`config.mk`:
```
export PLATFORM = asap7
export DESIGN_NAME = parallel_serial_capture
export DESIGN_NICKNAME = d
export VERILOG_FILES = /design/src/rtl/parallel_serial_capture.sv
export SDC_FILE = /design/constraint.sdc
export NUM_CORES = 1
export LEC_CHECK = 0
export BUFFER_PORTS_ARGS = -buffer_cell BUFx2_ASAP7_75t_R
export CAP_MARGIN = 20
export CORE_AREA = 1 1 48.4 39.2
export CORNER = BC
export CTS_CLUSTER_DIAMETER = 10
export CTS_CLUSTER_SIZE = 30
export DETAILED_ROUTE_END_ITERATION = 6
export DIE_AREA = 0 0 49.4 40.2
export PLACE_DENSITY = 0.59
export SETUP_SLACK_MARGIN = 15.0
export SYNTH_ARGS = -nofsm -noshare
export SYNTH_HDL_FRONTEND = slang
export SYNTH_SLANG_ARGS = --single-unit
export TNS_END_PERCENT = 10
```
`constraint.sdc`:
```
# times in ps, capacitances in fF
create_clock -name clk_in -period 310 [get_ports clk_in]
set_input_delay 0 -clock clk_in [delete_from_list [all_inputs] [get_ports clk_in]]
set_output_delay 0 -clock clk_in [all_outputs]
set_load 2 [all_outputs]
```
`src/rtl/parallel_serial_capture.sv`:
```
// Eight-lane serial-to-parallel capture: a start edge samples every lane NDATA
// times on a divided tick, then the 8 lane words are pushed into a small FIFO.

module psc_lane #(
  parameter int NDATA = 10
) (
  input  logic             clk_in,
  input  logic             rst,
  input  logic             tick_i,
  input  logic             mode_i,
  input  logic             fd_i,
  output logic [NDATA-1:0] data_o
);
  logic [NDATA-1:0] sr_q, sr_d;

  generate
    if (NDATA == 1) begin : g_one
      always_comb sr_d = tick_i ? fd_i : sr_q;
    end else begin : g_many
      // mode=1 walks the first sample up to the MSB; mode=0 walks it down to bit 0
      always_comb begin
        sr_d = sr_q;
        if (tick_i) sr_d = mode_i ? {sr_q[NDATA-2:0], fd_i} : {fd_i, sr_q[NDATA-1:1]};
      end
    end
  endgenerate

  always_ff @(posedge clk_in or negedge rst)
    if (!rst) sr_q <= '0;
    else      sr_q <= sr_d;

  assign data_o = sr_q;
endmodule

module parallel_serial_capture #(
  parameter int NDATA      = 10,
  parameter int FIFO_WIDTH = 36,
  parameter int CLK_DIV    = 4,
  parameter int FIFO_DEPTH = 64
) (
  input  logic                  clk_in,
  input  logic                  rst,
  input  logic                  start_pulse,
  input  logic                  fd0,
  input  logic                  fd1,
  input  logic                  fd2,
  input  logic                  fd3,
  input  logic                  fd4,
  input  logic                  fd5,
  input  logic                  fd6,
  input  logic                  fd7,
  input  logic                  mode,
  input  logic                  fifo_rd_en,
  output logic                  fifo_empty,
  output logic [FIFO_WIDTH-1:0] fifo_q
);
  localparam int NUM_LANES = 8;
  localparam int DW = $clog2(CLK_DIV);
  localparam int BW = $clog2(NDATA + 1);
  localparam int AW = $clog2(FIFO_DEPTH);
  localparam logic [DW-1:0] DIV_LAST = DW'(CLK_DIV - 1);
  localparam logic [BW-1:0] BIT_LAST = BW'(NDATA - 1);

  typedef enum logic [1:0] {IDLE, SHIFT, WRITE} state_t;

  state_t                            state_q, state_d;
  logic [DW-1:0]                     div_q, div_d;
  logic [BW-1:0]                     bcnt_q, bcnt_d;
  logic [2:0]                        lane_q, lane_d;
  logic                              par_q, par_d;
  logic                              start_pulse_q;
  logic                              start, tick, wr_en;
  logic [NUM_LANES-1:0]              fd_bus;
  logic [NUM_LANES-1:0][NDATA-1:0]   lane_data;

  assign start  = start_pulse & ~start_pulse_q;
  assign fd_bus = {fd7, fd6, fd5, fd4, fd3, fd2, fd1, fd0};

  genvar gi;
  generate
    for (gi = 0; gi < NUM_LANES; gi++) begin : g_lane
      psc_lane #(.NDATA(NDATA)) u_lane (
        .clk_in (clk_in),
        .rst    (rst),
        .tick_i (tick),
        .mode_i (mode),
        .fd_i   (fd_bus[gi]),
        .data_o (lane_data[gi])
      );
    end
  endgenerate

  always_comb begin
    state_d = state_q;
    div_d   = div_q;
    bcnt_d  = bcnt_q;
    lane_d  = lane_q;
    par_d   = par_q;
    tick    = 1'b0;
    wr_en   = 1'b0;
    case (state_q)
      IDLE: if (start) begin
        state_d = SHIFT;
        div_d   = '0;
        bcnt_d  = '0;
      end
      SHIFT: if (div_q == DIV_LAST) begin
        div_d  = '0;
        tick   = 1'b1;
        bcnt_d = bcnt_q + 1'b1;
        if (bcnt_q == BIT_LAST) begin
          state_d = WRITE;
          lane_d  = '0;
        end
      end else begin
        div_d = div_q + 1'b1;
      end
      WRITE: begin
        wr_en  = 1'b1;
        lane_d = lane_q + 1'b1;
        if (lane_q == 3'd7) begin
          state_d = IDLE;
          par_d   = ~par_q;
        end
      end
      default: state_d = IDLE;
    endcase
  end

  always_ff @(posedge clk_in or negedge rst)
    if (!rst) begin
      state_q       <= IDLE;
      div_q         <= '0;
      bcnt_q        <= '0;
      lane_q        <= '0;
      par_q         <= 1'b0;
      start_pulse_q <= 1'b0;
    end else begin
      state_q       <= state_d;
      div_q         <= div_d;
      bcnt_q        <= bcnt_d;
      lane_q        <= lane_d;
      par_q         <= par_d;
      start_pulse_q <= start_pulse;
    end

  // FIFO: extra pointer bit separates full from empty
  logic [FIFO_WIDTH-1:0] mem [FIFO_DEPTH];
  logic [AW:0]           wptr_q, rptr_q;
  logic [FIFO_WIDTH-1:0] q_q;
  logic [FIFO_WIDTH-1:0] wdata;
  logic                  full, do_wr, do_rd;

  assign wdata      = {par_q, lane_q, 32'(lane_data[lane_q])};
  assign fifo_empty = (wptr_q == rptr_q);
  assign full       = (wptr_q[AW] != rptr_q[AW]) && (wptr_q[AW-1:0] == rptr_q[AW-1:0]);
  assign do_wr      = wr_en & ~full;
  assign do_rd      = fifo_rd_en & ~fifo_empty;
  assign fifo_q     = q_q;

  always_ff @(posedge clk_in)
    if (do_wr) mem[wptr_q[AW-1:0]] <= wdata;

  always_ff @(posedge clk_in or negedge rst)
    if (!rst) begin
      wptr_q <= '0;
      rptr_q <= '0;
      q_q    <= '0;
    end else begin
      if (do_wr) wptr_q <= wptr_q + 1'b1;
      if (do_rd) begin
        rptr_q <= rptr_q + 1'b1;
        q_q    <= mem[rptr_q[AW-1:0]];
      end
    end
endmodule

```
# After elaboration in Yosys (flattened, before gate mapping)

Memories as Yosys holds them, arrays and structs flattened. A register that Yosys moved wholly into a read port is not among the register bits.
Index checks and enable logic that the tools add are counted.

$add $sub $neg: 5
$mul: 0
Divide/modulo/power cells: 0
Order comparisons: 1
Equal/unequal tests: 12
Shift operators: 0
Multiplexer cells: 29
Bitwise logic cells: 7
Reductions and logical operators: 10

Operators by type and width:

| operator              | count |
|---|---|
| $mux W10              | 9 |
| $bmux W10 S3          | 1 |
| $add A7 B1 Y7 const B | 2 |
| $mux W2               | 6 |
| $mux W4               | 2 |
| $ne A2 B2 Y1 const B  | 4 |
| $pmux W4 S2           | 1 |
| $eq A7 B7 Y1          | 1 |
| $eq A6 B6 Y1          | 1 |
| $mux W3               | 2 |
| $pmux W2 S3           | 1 |
| $pmux W3 S2           | 1 |
| $reduce_and A3 Y1     | 2 |
| $mux W1               | 5 |
| $add A4 B1 Y4 const B | 1 |
| $eq A2 B2 Y1 const B  | 2 |
| $eq A4 B4 Y1 const B  | 1 |
| $lt A3 B4 Y1 const B  | 1 |
| $not A1 Y1            | 4 |
| $pmux W2 S2           | 1 |
| $reduce_and A2 Y1     | 2 |
| $reduce_and A4 Y1     | 1 |
| $reduce_bool A2 Y1    | 2 |
| $add A3 B1 Y3 const B | 1 |
| 8 further kinds       | 10 |

Flip-flop bits (word level): 143
Latch bits: 0
Memory bits (writable): 896
Memory bits (read-only): 0
Bits of input ports: 13
Output and inout bits: 37
Logic and storage cells: 82
Memories: 1

Memory list:

| name | words | bits a word | rd ports | clocked after Yosys merged registers in | wr ports | RTL line | RTL |
|---|---|---|---|---|---|---|---|
| mem  | 64    | 14          | 1        | 1                                       | 1        | 148      | `logic [FIFO_WIDTH-1:0] mem [FIFO_DEPTH];` |

# Longest topological paths before layout

Gate-level depths: netlist of run 1.

Word-level depth: 6
Depth in mapped cells: 11
Depth with buffers taken out: 6

# Cells and area by module

Synthesis of run 1 repeated with hierarchy kept, for this count alone.

Cells, all modules: 5,536
Area total of the unflattened synthesis: 732.835 µm²

By module, submodules not included:

| module                  | instances | cells an instance | area an instance (µm²) | sequential area each (µm²) |
|---|---|---|---|---|
| parallel_serial_capture | 1         | 5,088             | 670.899                | 276.816 |
| psc_lane                | 8         | 56                | 7.742                  | 3.791 |

# Worst setup path before layout of run 1

No wires, ideal clock.

Path kind: flip-flop to flip-flop
Start: register wptr_q[2]
End: memory mem[24][12] (netlist bit)
Library setup time: 15.0 ps
Arrival: 225.8 ps
Required time: 295.0 ps
Setup slack: 69.1 ps
Stages on the path, launching flop included: 11
Path buffers: 4
Path through: DFFASRHQNx1 > BUFx3 > XOR2x2 > OR4x1 > OA21x2 > BUFx6f > AND2x4 > BUFx12f > BUFx12f > NAND2x1 > OA21x2

Longest elaborated chain between the ends: 6

Ends and longest elaborated chain:

| element                       | RTL line | RTL |
|---|---|---|
| start, declared               | 149      | `logic [AW:0] wptr_q, rptr_q;` |
| start signal, assigned        | 170      | `if (do_wr) wptr_q <= wptr_q + 1'b1;` |
| $eq A6 B6 Y1                  | 156      | `assign full = (wptr_q[AW] != rptr_q[AW]) && (wptr_q[AW-1:0] == rptr_q[AW-1:0]);` |
| $logic_and A1 B1 Y1           | 156      |  |
| $not A1 Y1                    | 157      | `assign do_wr = wr_en & ~full;` |
| $and A1 B1 Y1                 | 157      |  |
| $mux W1                       | 162      | `if (do_wr) mem[wptr_q[AW-1:0]] <= wdata;` |
| $mux W1 (not written as such) | 162      |  |
| end, declared                 | 148      |  |

Parallel ways exist; a longest one is shown, timed or not.

# Worst setup path in the final report of run 1

Start: register rptr_q[2]
End: register q_q[8], in the netlist fifo_q[8] (read register of mem)

Longest elaborated chain between the ends: 3

Ends and longest elaborated chain:

| element                | RTL line | RTL |
|---|---|---|
| start, declared        | 149      |  |
| start signal, assigned | 172      | `rptr_q <= rptr_q + 1'b1;` |
| $eq A7 B7 Y1           | 155      | `assign fifo_empty = (wptr_q == rptr_q);` |
| $not A1 Y1             | 158      | `assign do_rd = fifo_rd_en & ~fifo_empty;` |
| $and A1 B1 Y1          | 158      |  |
| end, declared          | 150      | `logic [FIFO_WIDTH-1:0] q_q;` |

Parallel ways exist; a longest one is shown, timed or not.
A chain may end at the register's enable or synchronous reset.

==> impl_metrics.csv, run 1 <==
group,metric,value,unit
place,buffer_ports.inserted,27,
sta,finalSetupTns,0,ps
routing,drt_pre_antenna_iters,6,
die,die_y,40.2,µm
global_routing,grt_pass1_vias,42000,
global_routing,grt_start_max_net_pins,82,
critical_path,critical-path-top-delay-family,"compound AO/OA/AOI/OAI gates",
sta,finalHoldViolations,0,
clock_network,tritoncts.num_buffers,45,
die,fp.coreArea,0.00180,mm²
clock_network,htree_levels,2,
routing,routed-via-count,50300,
clock_network,cts_tree,"done",
place,gp_routability_congestion,0.568,
critical_path,critical_path.endpoint_type,"register",
layout,fin_nets,5721,
layout,antenna_diode_instance_count,0,
synthesis,postSynth.topFlopCell,"DFFHQNx1",
place,post-place-ws,13.6,ps
routing,ant_nets,0,
critical_path,worstPathBufferInverterCount,1,
layout,multiInputGateArea,354,µm²
sta,setup_violations,0,
die,floorplan.io_pins,50,
critical_path,worstPathRequired,376,ps
place,placed_cells_incl_taps,5900,
die,core.rowCount,141,
routing,routed_via_density,8.26,
global_routing,grt_first_pass_wirelength,25500,µm
routing,post_drt_wl_per_cell,2.89,µm
sta,slew_headroom,12.2,%
clock_network,clockBufferDepth,3,
power_and_ir_drop,peak_supply_drop,9680,µV
sta,grt_setup_unrepaired,"yes",
layout,area.sequential,307,µm²
synthesis,syn-instance-count,5695,
die,initial_utilization,40.7,%
critical_path,worstPathCellList,"BUFx6f -> OA211x2 -> OA21x2 -> OA221x2 -> OR4x1 -> AO21x1",
routing,wl,17600,µm
global_routing,grt_util_all_layers,10.2,%
synthesis,synth_async_sr_flop_share,11.9,%
flow_run,max_cap_violations,0,
synthesis,synth.cell_area,733,µm²
layout,layout_commonest_cell,"NAND2x1",
global_routing,grt-ovfl-total,0,
sta,final.setup_skew,11.3,ps
layout,finalNonFillerCells,6091,
sta,worst_slack,7.30,ps
synthesis,post_synth.cell_area_avg,0.129,µm²
sta,final_min_period_over_clock_period,97.6,%
run_status,outcome,"finished, final reports clean",
sta,layout_min_cycle_time,303,ps
clock_network,clk-insertion-delay-late,77,ps
synthesis,synth.ff_latch_count,1017,
power_and_ir_drop,static-leakage-power,527,nW
synthesis,synth.yosys.seq_area_share,41.9,%
layout,syn_to_final_growth,4.62,%
worst_hold_path,worst_hold_path_type,"in2reg",
critical_path,cp_data_arrival_time,368,ps
critical_path,critical_path.max_fanout,72,
critical_path,crit_slowest_cell,"DFFASRHQNx1",
critical_path,path_class,"reg2reg",
clock_network,path_clk_slew,18,ps
sta,timing.final.max_slew_violations,0,
synthesis,ys.warnings.count,1,
layout,fill_cells,8640,
place,post-dp-hpwl,11400,µm
layout,most-common-layout-cells,"953 x NAND2x1, 906 x OA21x2, 896 x DFFHQNx1",
power_and_ir_drop,pwrdens,22600,mW/mm²
die,floorplan.die_area,0.00199,mm²
critical_path,critical_path.startpoint_type,"register",
die,floorplan.die.width,49.4,µm
critical_path,reg2reg_slack,7,ps
routing,dr.first_iter.drc_count,1167,
clock_network,clock-sinks,1017,
sta,maxClockFrequency,3.30,GHz
clock_network,cts-root-buf,"BUFx16f",
routing,post-route-drc-count,0,
synthesis,yosys.cell_types.count,42,
sta,transition_time_at_the_pin_with_the_least_slew_margin,281,ps
layout,drive_gt1_share,33.3,%
critical_path,critical_path.max_stage_delay,64,ps
==> cells in the mapped netlist (all sizes together) (3+ instances only) <==
cell	instances	area, µm²
AND5	3	0.350
OA221	56	13.1
OAI21	6	0.700
OA21	906	92.5
AO221	112	16.3
OA211	326	38.0
AND2	82	7.23
OR4	17	1.74
OR2	20	1.75
OR3	45	3.94
INV	558	24.4
XOR2	10	1.60
DFFASRHQN	121	45.9
AND3	18	1.63
DFFHQN	896	261
AND4	3	0.321
OR5	3	0.350
AOI21	21	2.45
NOR2	324	28.5
XNOR2	13	2.10
BUF	552	47.5
AO21	627	54.9
NAND2	969	85.7
==> worst register-to-register path: cells and delay by family (launching register included) <==
| kind | cells | stage delay, ps |
|---|---|---|
| AO/OA/AOI/OAI | 4 | 169 |
| flip-flops | 1 | 64 |
| buffers and inverters | 1 | 31 |
| AND/OR/NAND/NOR | 1 | 30 |
==> metrics by stage <==
stage | hold slack [ps] | total power, W | instance area (µm²) | util [%]
CTS | 1.35 | 0.0172 | 765 | 42.4
floorplan | -16.9 | 0.0118 | 739 | -
detailed placement | 3.43 | 0.0131 | 731 | 40.6
global route | 10.5 | 0.0178 | 767 | 42.6
finish | 15.0 | 0.0173 | 767 | 42.6
global placement | 3.68 | 0.0131 | 731 | 40.6
==> cell type report <==
type                            count  share of cell area, %
Tap cell                          353                   1.34
Multi-Input combinational cell   3566                   46.2
Sequential cell                  1017                   40.0
Tie cell                          143                  0.815
Clock inverter                     19                  0.424
Inverter                          558                   3.19
Timing Repair Buffer              377                   5.02
Clock buffer                       58                   2.97
==> cells by family after synthesis <==
kind of cell    share of synthesized area [%]
buf+inv                                  9.80
other cells                            0.0119
flops                                    41.9
compound gates                           29.8
simple gates                             18.0
xor+xnor                                0.505
==> report_power, final <==
part	leakage, nW	switching [W]	total [W]	internal, W
Combinational	366	0.00417	0.00770	0.00352
Sequential	135	0.000244	0.00552	0.00528
Clock	25.7	0.00185	0.00413	0.00228
Total	527	0.00627	0.0173	0.0111
==> metal layers <==
metal / GRT usage [%] / vias to the layer above / wire length [µm]
M7: 0 / - / 0
M5: 1.13 / 0 / 244
M2: 27.5 / 28800 / 7810
M6: 0 / 0 / 0
M1: - / 18700 / -
M3: 19.5 / 2641 / 8010
M4: 1.91 / 161 / 1560
==> flip-flops by register name, summed over array words and instances (netlist names) <==
signal and cells:
mem 896, g_lane.u_lane.data_o 80, fifo_q 14, rptr_q 7, wptr_q 7, bcnt_q 4
lane_q 3, div_q 2, state_q 2, par_q 1, start_pulse_q 1
==> path summary, 6_finish.rpt <==
| path | depth (start not counted) | to | startpoint |
|---|---|---|---|
| max | 6 | fifo_q[8] | rptr_q[2] |
| min | 5 | g_lane[5].u_lane.data_o[1] | mode |
| max reg2reg | 6 | fifo_q[8] | rptr_q[2] |
| min reg2reg | 1 | div_q[1] | div_q[1] |
| max in group asynchronous | 7 | fifo_q[6] | rst |
| min in group asynchronous | 7 | g_lane[5].u_lane.data_o[4] | rst |
==> repair_timing <==
action / CTS / global route
setup buffers: 0 / 4
hold buffers: 104 / 0
resized for setup: 1 / 15
endpoints found under the setup margin: 5 / 60
cloned: 0 / 6
hold endpoints to repair: 194 / 0
pin swaps: 0 / 2
Power figures use the tool's default switching activity.
==> run 2, diff against run 1 <==
--- a/config.mk
+++ b/config.mk
@@ -7,12 +7,12 @@
 export LEC_CHECK = 0
 export BUFFER_PORTS_ARGS = -buffer_cell BUFx2_ASAP7_75t_R
 export CAP_MARGIN = 20
-export CORE_AREA = 1 1 48.4 39.2
+export CORE_AREA = 1 1 43.4 43.6
 export CORNER = BC
 export CTS_CLUSTER_DIAMETER = 10
 export CTS_CLUSTER_SIZE = 30
 export DETAILED_ROUTE_END_ITERATION = 6
-export DIE_AREA = 0 0 49.4 40.2
+export DIE_AREA = 0 0 44.4 44.6
 export PLACE_DENSITY = 0.59
 export SETUP_SLACK_MARGIN = 15.0
 export SYNTH_ARGS = -nofsm -noshare
==> impl_metrics.csv, run 2 (synthesized netlist as in run 1, its figures left out) <==
group,metric,value,unit
layout,drive_gt1_share,33.7,%
sta,layout_min_cycle_time,322,ps
sta,grt_setup_unrepaired,"yes",
global_routing,grt_first_pass_wirelength,25500,µm
power_and_ir_drop,static-leakage-power,522,nW
run_status,failed_checks,"max-slew violations, negative setup slack",
layout,layout_commonest_cell,"NAND2x1",
layout,final_cell_area,767,µm²
run_status,outcome,"complete, but fails checks",
sta,slew_headroom,-7.26,%
die,floorplan.die.width,44.4,µm
die,initial_utilization,40.9,%
critical_path,crit_slowest_cell,"OA211x2",
layout,finalCoreUtilization,42.8,%
power_and_ir_drop,p_comb_share,45.6,%
layout,most-common-layout-cells,"953 x NAND2x1, 906 x OA21x2, 896 x DFFHQNx1",
power_and_ir_drop,swShare,37.9,%
layout,fin_nets,5739,
power_and_ir_drop,power.switching,0.00636,W
critical_path,worstPathCellList,"BUFx6f -> BUFx3 -> BUFx12f -> OA211x2 -> OA21x2 -> OA221x2 -> OR4x1 -> AO21x1",
place,gp_routability_congestion,0.571,
worst_hold_path,worst_hold_path_type,"in2async",
clock_network,cts-root-buf,"BUFx8",
routing,dr.first_iter.drc_count,1229,
layout,antenna_diode_instance_count,0,
place,post-dp-hpwl,11200,µm
place,buffer_ports.inserted,27,
clock_network,clockBufferDepth,3,
global_routing,grt_util_all_layers,10.2,%
routing,routed_via_density,8.10,
routing,post-route-drc-count,0,
sta,worst_slack,-11.9,ps
power_and_ir_drop,proportion_of_power_drawn_by_flip_flops_and_latches,32.9,%
sta,final.setup_skew,11.4,ps
die,core.rowCount,157,
sta,timing.final.max_slew_violations,22,
clock_network,clock-sinks,1017,
die,floorplan.io_pins,50,
clock_network,tritoncts.num_buffers,49,
power_and_ir_drop,peak_supply_drop,10200,µV
clock_network,htree_levels,2,
die,die_y,44.6,µm
layout,multiInputGateArea,355,µm²
routing,wl,17500,µm
die,fp.coreArea,0.00179,mm²
layout,syn_to_final_growth,4.64,%
sta,finalSetupTns,-62.8,ps
sta,finalHoldViolations,0,
power_and_ir_drop,pwrdens,21900,mW/mm²
layout,area.sequential,307,µm²
critical_path,critical_path.max_stage_delay,55,ps
routing,routed-via-count,49800,
critical_path,critical_path.max_fanout,62,
clock_network,clk-insertion-delay-late,85,ps
clock_network,cts_tree,"done",
critical_path,cp_data_arrival_time,396,ps
global_routing,grt-ovfl-total,0,
layout,max_reg_flops,896,
critical_path,worstPathRequired,384,ps
routing,ant_nets,0,
die,floorplan.die_area,0.00198,mm²
power_and_ir_drop,power_frac_clock,21.4,%
flow_run,max_cap_violations,0,
layout,fill_cells,8694,
global_routing,grt_pass1_vias,42400,
sta,maxClockFrequency,3.11,GHz
place,detailed_place.area,732,µm²
clock_network,path_clk_slew,15,ps
power_and_ir_drop,internal_power,0.0104,W
routing,post_drt_wl_per_cell,2.85,µm
sta,final_min_period_over_clock_period,104,%
sta,setup_violations,10,
routing,drt_pre_antenna_iters,4,
critical_path,critical_path.startpoint_type,"register",
critical_path,path_class,"reg2reg",
place,post-place-ws,19.3,ps
critical_path,critical_path.endpoint_type,"register",
global_routing,grt_start_max_net_pins,121,
sta,transition_time_at_the_pin_with_the_least_slew_margin,343,ps
## run 2: cell count changes in the layout (fill, tap and decap cells not counted), moves of 3 or more
cell / delta
BUFx16f: +39
BUFx12f: -3
BUFx2: +16
BUFx24: -45
INVx8: -3
CKINVDCx8: +3
NOR2x2: +10
BUFx6f: -9
CKINVDCx5p33: +5
NOR2x1: -10
BUFx8: +5
BUFx3: +11
## run 2: routing by layer
layer / global-route usage [%] / wire [µm]
M4: 1.88 / 1430
M7: 0 / 0
M5: 1.05 / 208
M3: 20.6 / 8390
M6: 0 / 0
M2: 26.3 / 7490
## run 2: layout make-up
cell class / instances / share of cell area, %
Multi-Input combinational cell: 3566 / 46.3
Clock buffer: 56 / 2.11
Inverter: 558 / 3.20
Timing Repair Buffer: 391 / 5.03
Tie cell: 143 / 0.815
Clock inverter: 31 / 1.06
Tap cell: 393 / 1.49
Sequential cell: 1017 / 40.0
## run 2: timing repair
| action | in CTS | in global routing |
|---|---|---|
| setup buffers | 2 | 9 |
| gates resized for setup | 0 | 21 |
| hold buffers | 119 | 0 |
| hold endpoints to repair | 195 | 0 |
| endpoints found under the setup margin | 4 | 22 |
| pin swaps | 0 | 35 |
| gates cloned | 0 | 2 |
## run 2: worst paths after layout
kind | start | to | slack, ps | cells past startpoint
worst max-delay path | rptr_q[0] | fifo_q[9] | -12 | 8
worst min-delay path | rst | bcnt_q[2] | 12 | 10
worst max register to register | rptr_q[0] | fifo_q[9] | -12 | 8
worst min register to register | div_q[1] | div_q[1] | 44 | 1
max in group asynchronous | rst | fifo_q[3] | 179 | 10
min in group clk_in | start_pulse | start_pulse_q | 13 | 9
## run 2: through the flow
| step | cells | hold slack [ps] | power [W] |
|---|---|---|---|
| finish | 6155 | 12.0 | 0.0168 |
| global route | 6155 | 3.85 | 0.0172 |
| detailed placement | 5936 | -6.59 | 0.0131 |
| floorplan | 5836 | -16.9 | 0.0118 |
| CTS | 6144 | 0.117 | 0.0166 |
| global placement | 5936 | -6.45 | 0.0131 |
## run 2: worst max-delay path, delay by kind of cell, from the launching register on
| family | cells | cell delay [ps] |
|---|---|---|
| flip-flops | 1 | 51 |
| buffers and inverters | 3 | 47 |
| AND/OR/NAND/NOR | 1 | 28 |
| AO/OA/AOI/OAI | 4 | 124 |
## run 2: power by group through the flow
stage	Clock (W)	Sequential, W	Combinational, W
CTS	0.00363	0.00553	0.00749
global placement	0	0.00571	0.00735
detailed placement	0	0.00571	0.00735
global route	0.00377	0.00553	0.00792
floorplan	0	0.00567	0.00618
finish	0.00360	0.00553	0.00765
==> run 3, diff against run 2 <==
==> constraint.sdc (replaced) <==
# times in ps, capacitances in fF
create_clock -name clk_in -period 340 [get_ports clk_in]
set_input_delay 0 -clock clk_in [delete_from_list [all_inputs] [get_ports clk_in]]
set_output_delay 0 -clock clk_in [all_outputs]
set_load 2 [all_outputs]
==> impl_metrics.csv, run 3 (synthesized netlist as in run 1, its figures left out) <==
group,metric,value,unit
sta,final.setup_skew,11.2,ps
critical_path,worstPathBufferInverterCount,2,
clock_network,clk-insertion-delay-late,86,ps
layout,fin_nets,5704,
sta,layout_min_cycle_time,319,ps
die,fp.coreArea,0.00179,mm²
critical_path,worstPathCellList,"BUFx3 -> NAND2x1 -> OA211x2 -> OR3x1 -> OA21x2 -> BUFx6f -> OA21x2",
critical_path,critical_path.max_stage_delay,82,ps
run_status,outcome,"finished, final reports clean",
power_and_ir_drop,pwrdens,20000,mW/mm²
layout,antenna_diode_instance_count,0,
clock_network,clock-sinks,1017,
global_routing,grt_util_all_layers,10.3,%
critical_path,critical_path.endpoint_type,"register",
place,placed_cells_incl_taps,5916,
critical_path,critical-path-top-delay-family,"flip-flops",
sta,finalSetupTns,0,ps
clock_network,cts-root-buf,"BUFx8",
critical_path,cp_data_arrival_time,395,ps
routing,routed_via_density,8.11,
global_routing,grt_first_pass_wirelength,25600,µm
routing,routed-wl-m4,1430,µm
layout,most-common-layout-cells,"953 x NAND2x1, 906 x OA21x2, 896 x DFFHQNx1",
worst_hold_path,worst_hold_path_type,"in2async",
sta,final_min_period_over_clock_period,93.8,%
die,floorplan.io_pins,50,
routing,routed-via-count,49600,
critical_path,path_class,"reg2reg",
routing,wl,17600,µm
sta,grt_setup_unrepaired,"yes",
routing,m3WireLength,8350,µm
layout,max_reg_flops,896,
routing,drt_pre_antenna_iters,7,
layout,drive_gt1_share,33.1,%
layout,syn_to_final_growth,3.92,%
die,core.rowCount,157,
global_routing,grt-ovfl-total,0,
routing,post_drt_wl_per_cell,2.87,µm
sta,timing.final.max_slew_violations,0,
layout,layout_commonest_cell,"NAND2x1",
place,post-dp-hpwl,11300,µm
die,floorplan.die.width,44.4,µm
place,gp_routability_congestion,0.583,
sta,slew_headroom,32.2,%
sta,maxClockFrequency,3.14,GHz
routing,dr.first_iter.drc_count,1234,
clock_network,path_clk_slew,20,ps
routing,post-route-drc-count,0,
critical_path,critical_path.max_fanout,20,
layout,finalNonFillerCells,6122,
layout,finalCoreUtilization,42.5,%
die,floorplan.die_area,0.00198,mm²
sta,transition_time_at_the_pin_with_the_least_slew_margin,217,ps
die,initial_utilization,40.9,%
die,die_y,44.6,µm
clock_network,htree_levels,2,
critical_path,critical-path-top-cell-by-count,"OA21x2",
sta,finalHoldViolations,0,
clock_network,cts_tree,"done",
routing,ant_nets,0,
power_and_ir_drop,static-leakage-power,516,nW
critical_path,worstPathRequired,416,ps
clock_network,tritoncts.num_buffers,49,
clock_network,clockBufferDepth,3,
power_and_ir_drop,peak_supply_drop,8140,µV
critical_path,critical_path.startpoint_type,"register",
global_routing,grt_pass1_vias,42200,
sta,setup_violations,0,
critical_path,crit_slowest_cell,"DFFASRHQNx1",
routing,m2Wirelength,7500,µm
place,buffer_ports.inserted,27,
flow_run,max_cap_violations,0,
global_routing,grt_start_max_net_pins,78,
## run 3: path summary, 6_finish.rpt
check	from	to	slack [ps]	cells past startpoint
worst min-delay path	rst	div_q[0]	5	6
min in group clk_in	start_pulse	start_pulse_q	12	9
worst min register to register	div_q[1]	div_q[1]	45	1
worst max-delay path	lane_q[1]	mem[41][9]	21	7
worst max register to register	lane_q[1]	mem[41][9]	21	7
max in group asynchronous	rst	fifo_q[7]	228	7
## run 3: tightest hold or removal path: cells and delay by family
| family | cells | cell delay, ps |
|---|---|---|
| buffers and inverters | 6 | 115 |
## run 3: cell type report
| type | count | area (µm²) |
|---|---|---|
| sequential | 1017 | 307 |
| multi-input combinational | 3566 | 354 |
| clock buffer | 59 | 17.7 |
| tie | 143 | 6.25 |
| tap | 393 | 11.5 |
| fill | 8609 | 1030 |
| clock inverter | 30 | 6.91 |
| timing repair buffer | 356 | 33.9 |
| inverter | 558 | 24.5 |
## run 3: repair_timing
action                                 in CTS  in global routing
setup buffers                               0                  1
hold buffers                              116                  0
setup endpoints to repair                   0                 10
gates resized for setup                     0                  1
endpoints found under the hold margin     219                  0
## run 3: through the flow
step / hold slack, ps / setup slack (ps) / total power, W / cell area [µm²]
after global placement: 3.98 / 36.0 / 0.0119 / 729
after global routing: 3.43 / 13.8 / 0.0157 / 762
after detailed placement: 4.01 / 36.7 / 0.0119 / 729
after floorplan: -16.9 / 99.1 / 0.0108 / 739
after CTS: 0.645 / 30.5 / 0.0153 / 762
final: 5.35 / 21.1 / 0.0153 / 762
## run 3: power by group
| group | switching, W | internal [W] | total, W |
|---|---|---|---|
| Combinational | 0.00372 | 0.00307 | 0.00680 |
| Sequential | 0.000241 | 0.00481 | 0.00505 |
| Clock | 0.00182 | 0.00160 | 0.00342 |
## run 3: per-layer routing
metal | track usage (%) | vias to the layer above | share of wire, %
M1 | - | 18700 | -
M2 | 26.6 | 28400 | 43
M3 | 20.5 | 2333 | 48
M4 | 1.85 | 166 | 8.1
M5 | 1.25 | 4 | 1.5
M6 | 0.146 | 4 | 0.14
M7 | 0.0805 | - | 0.091
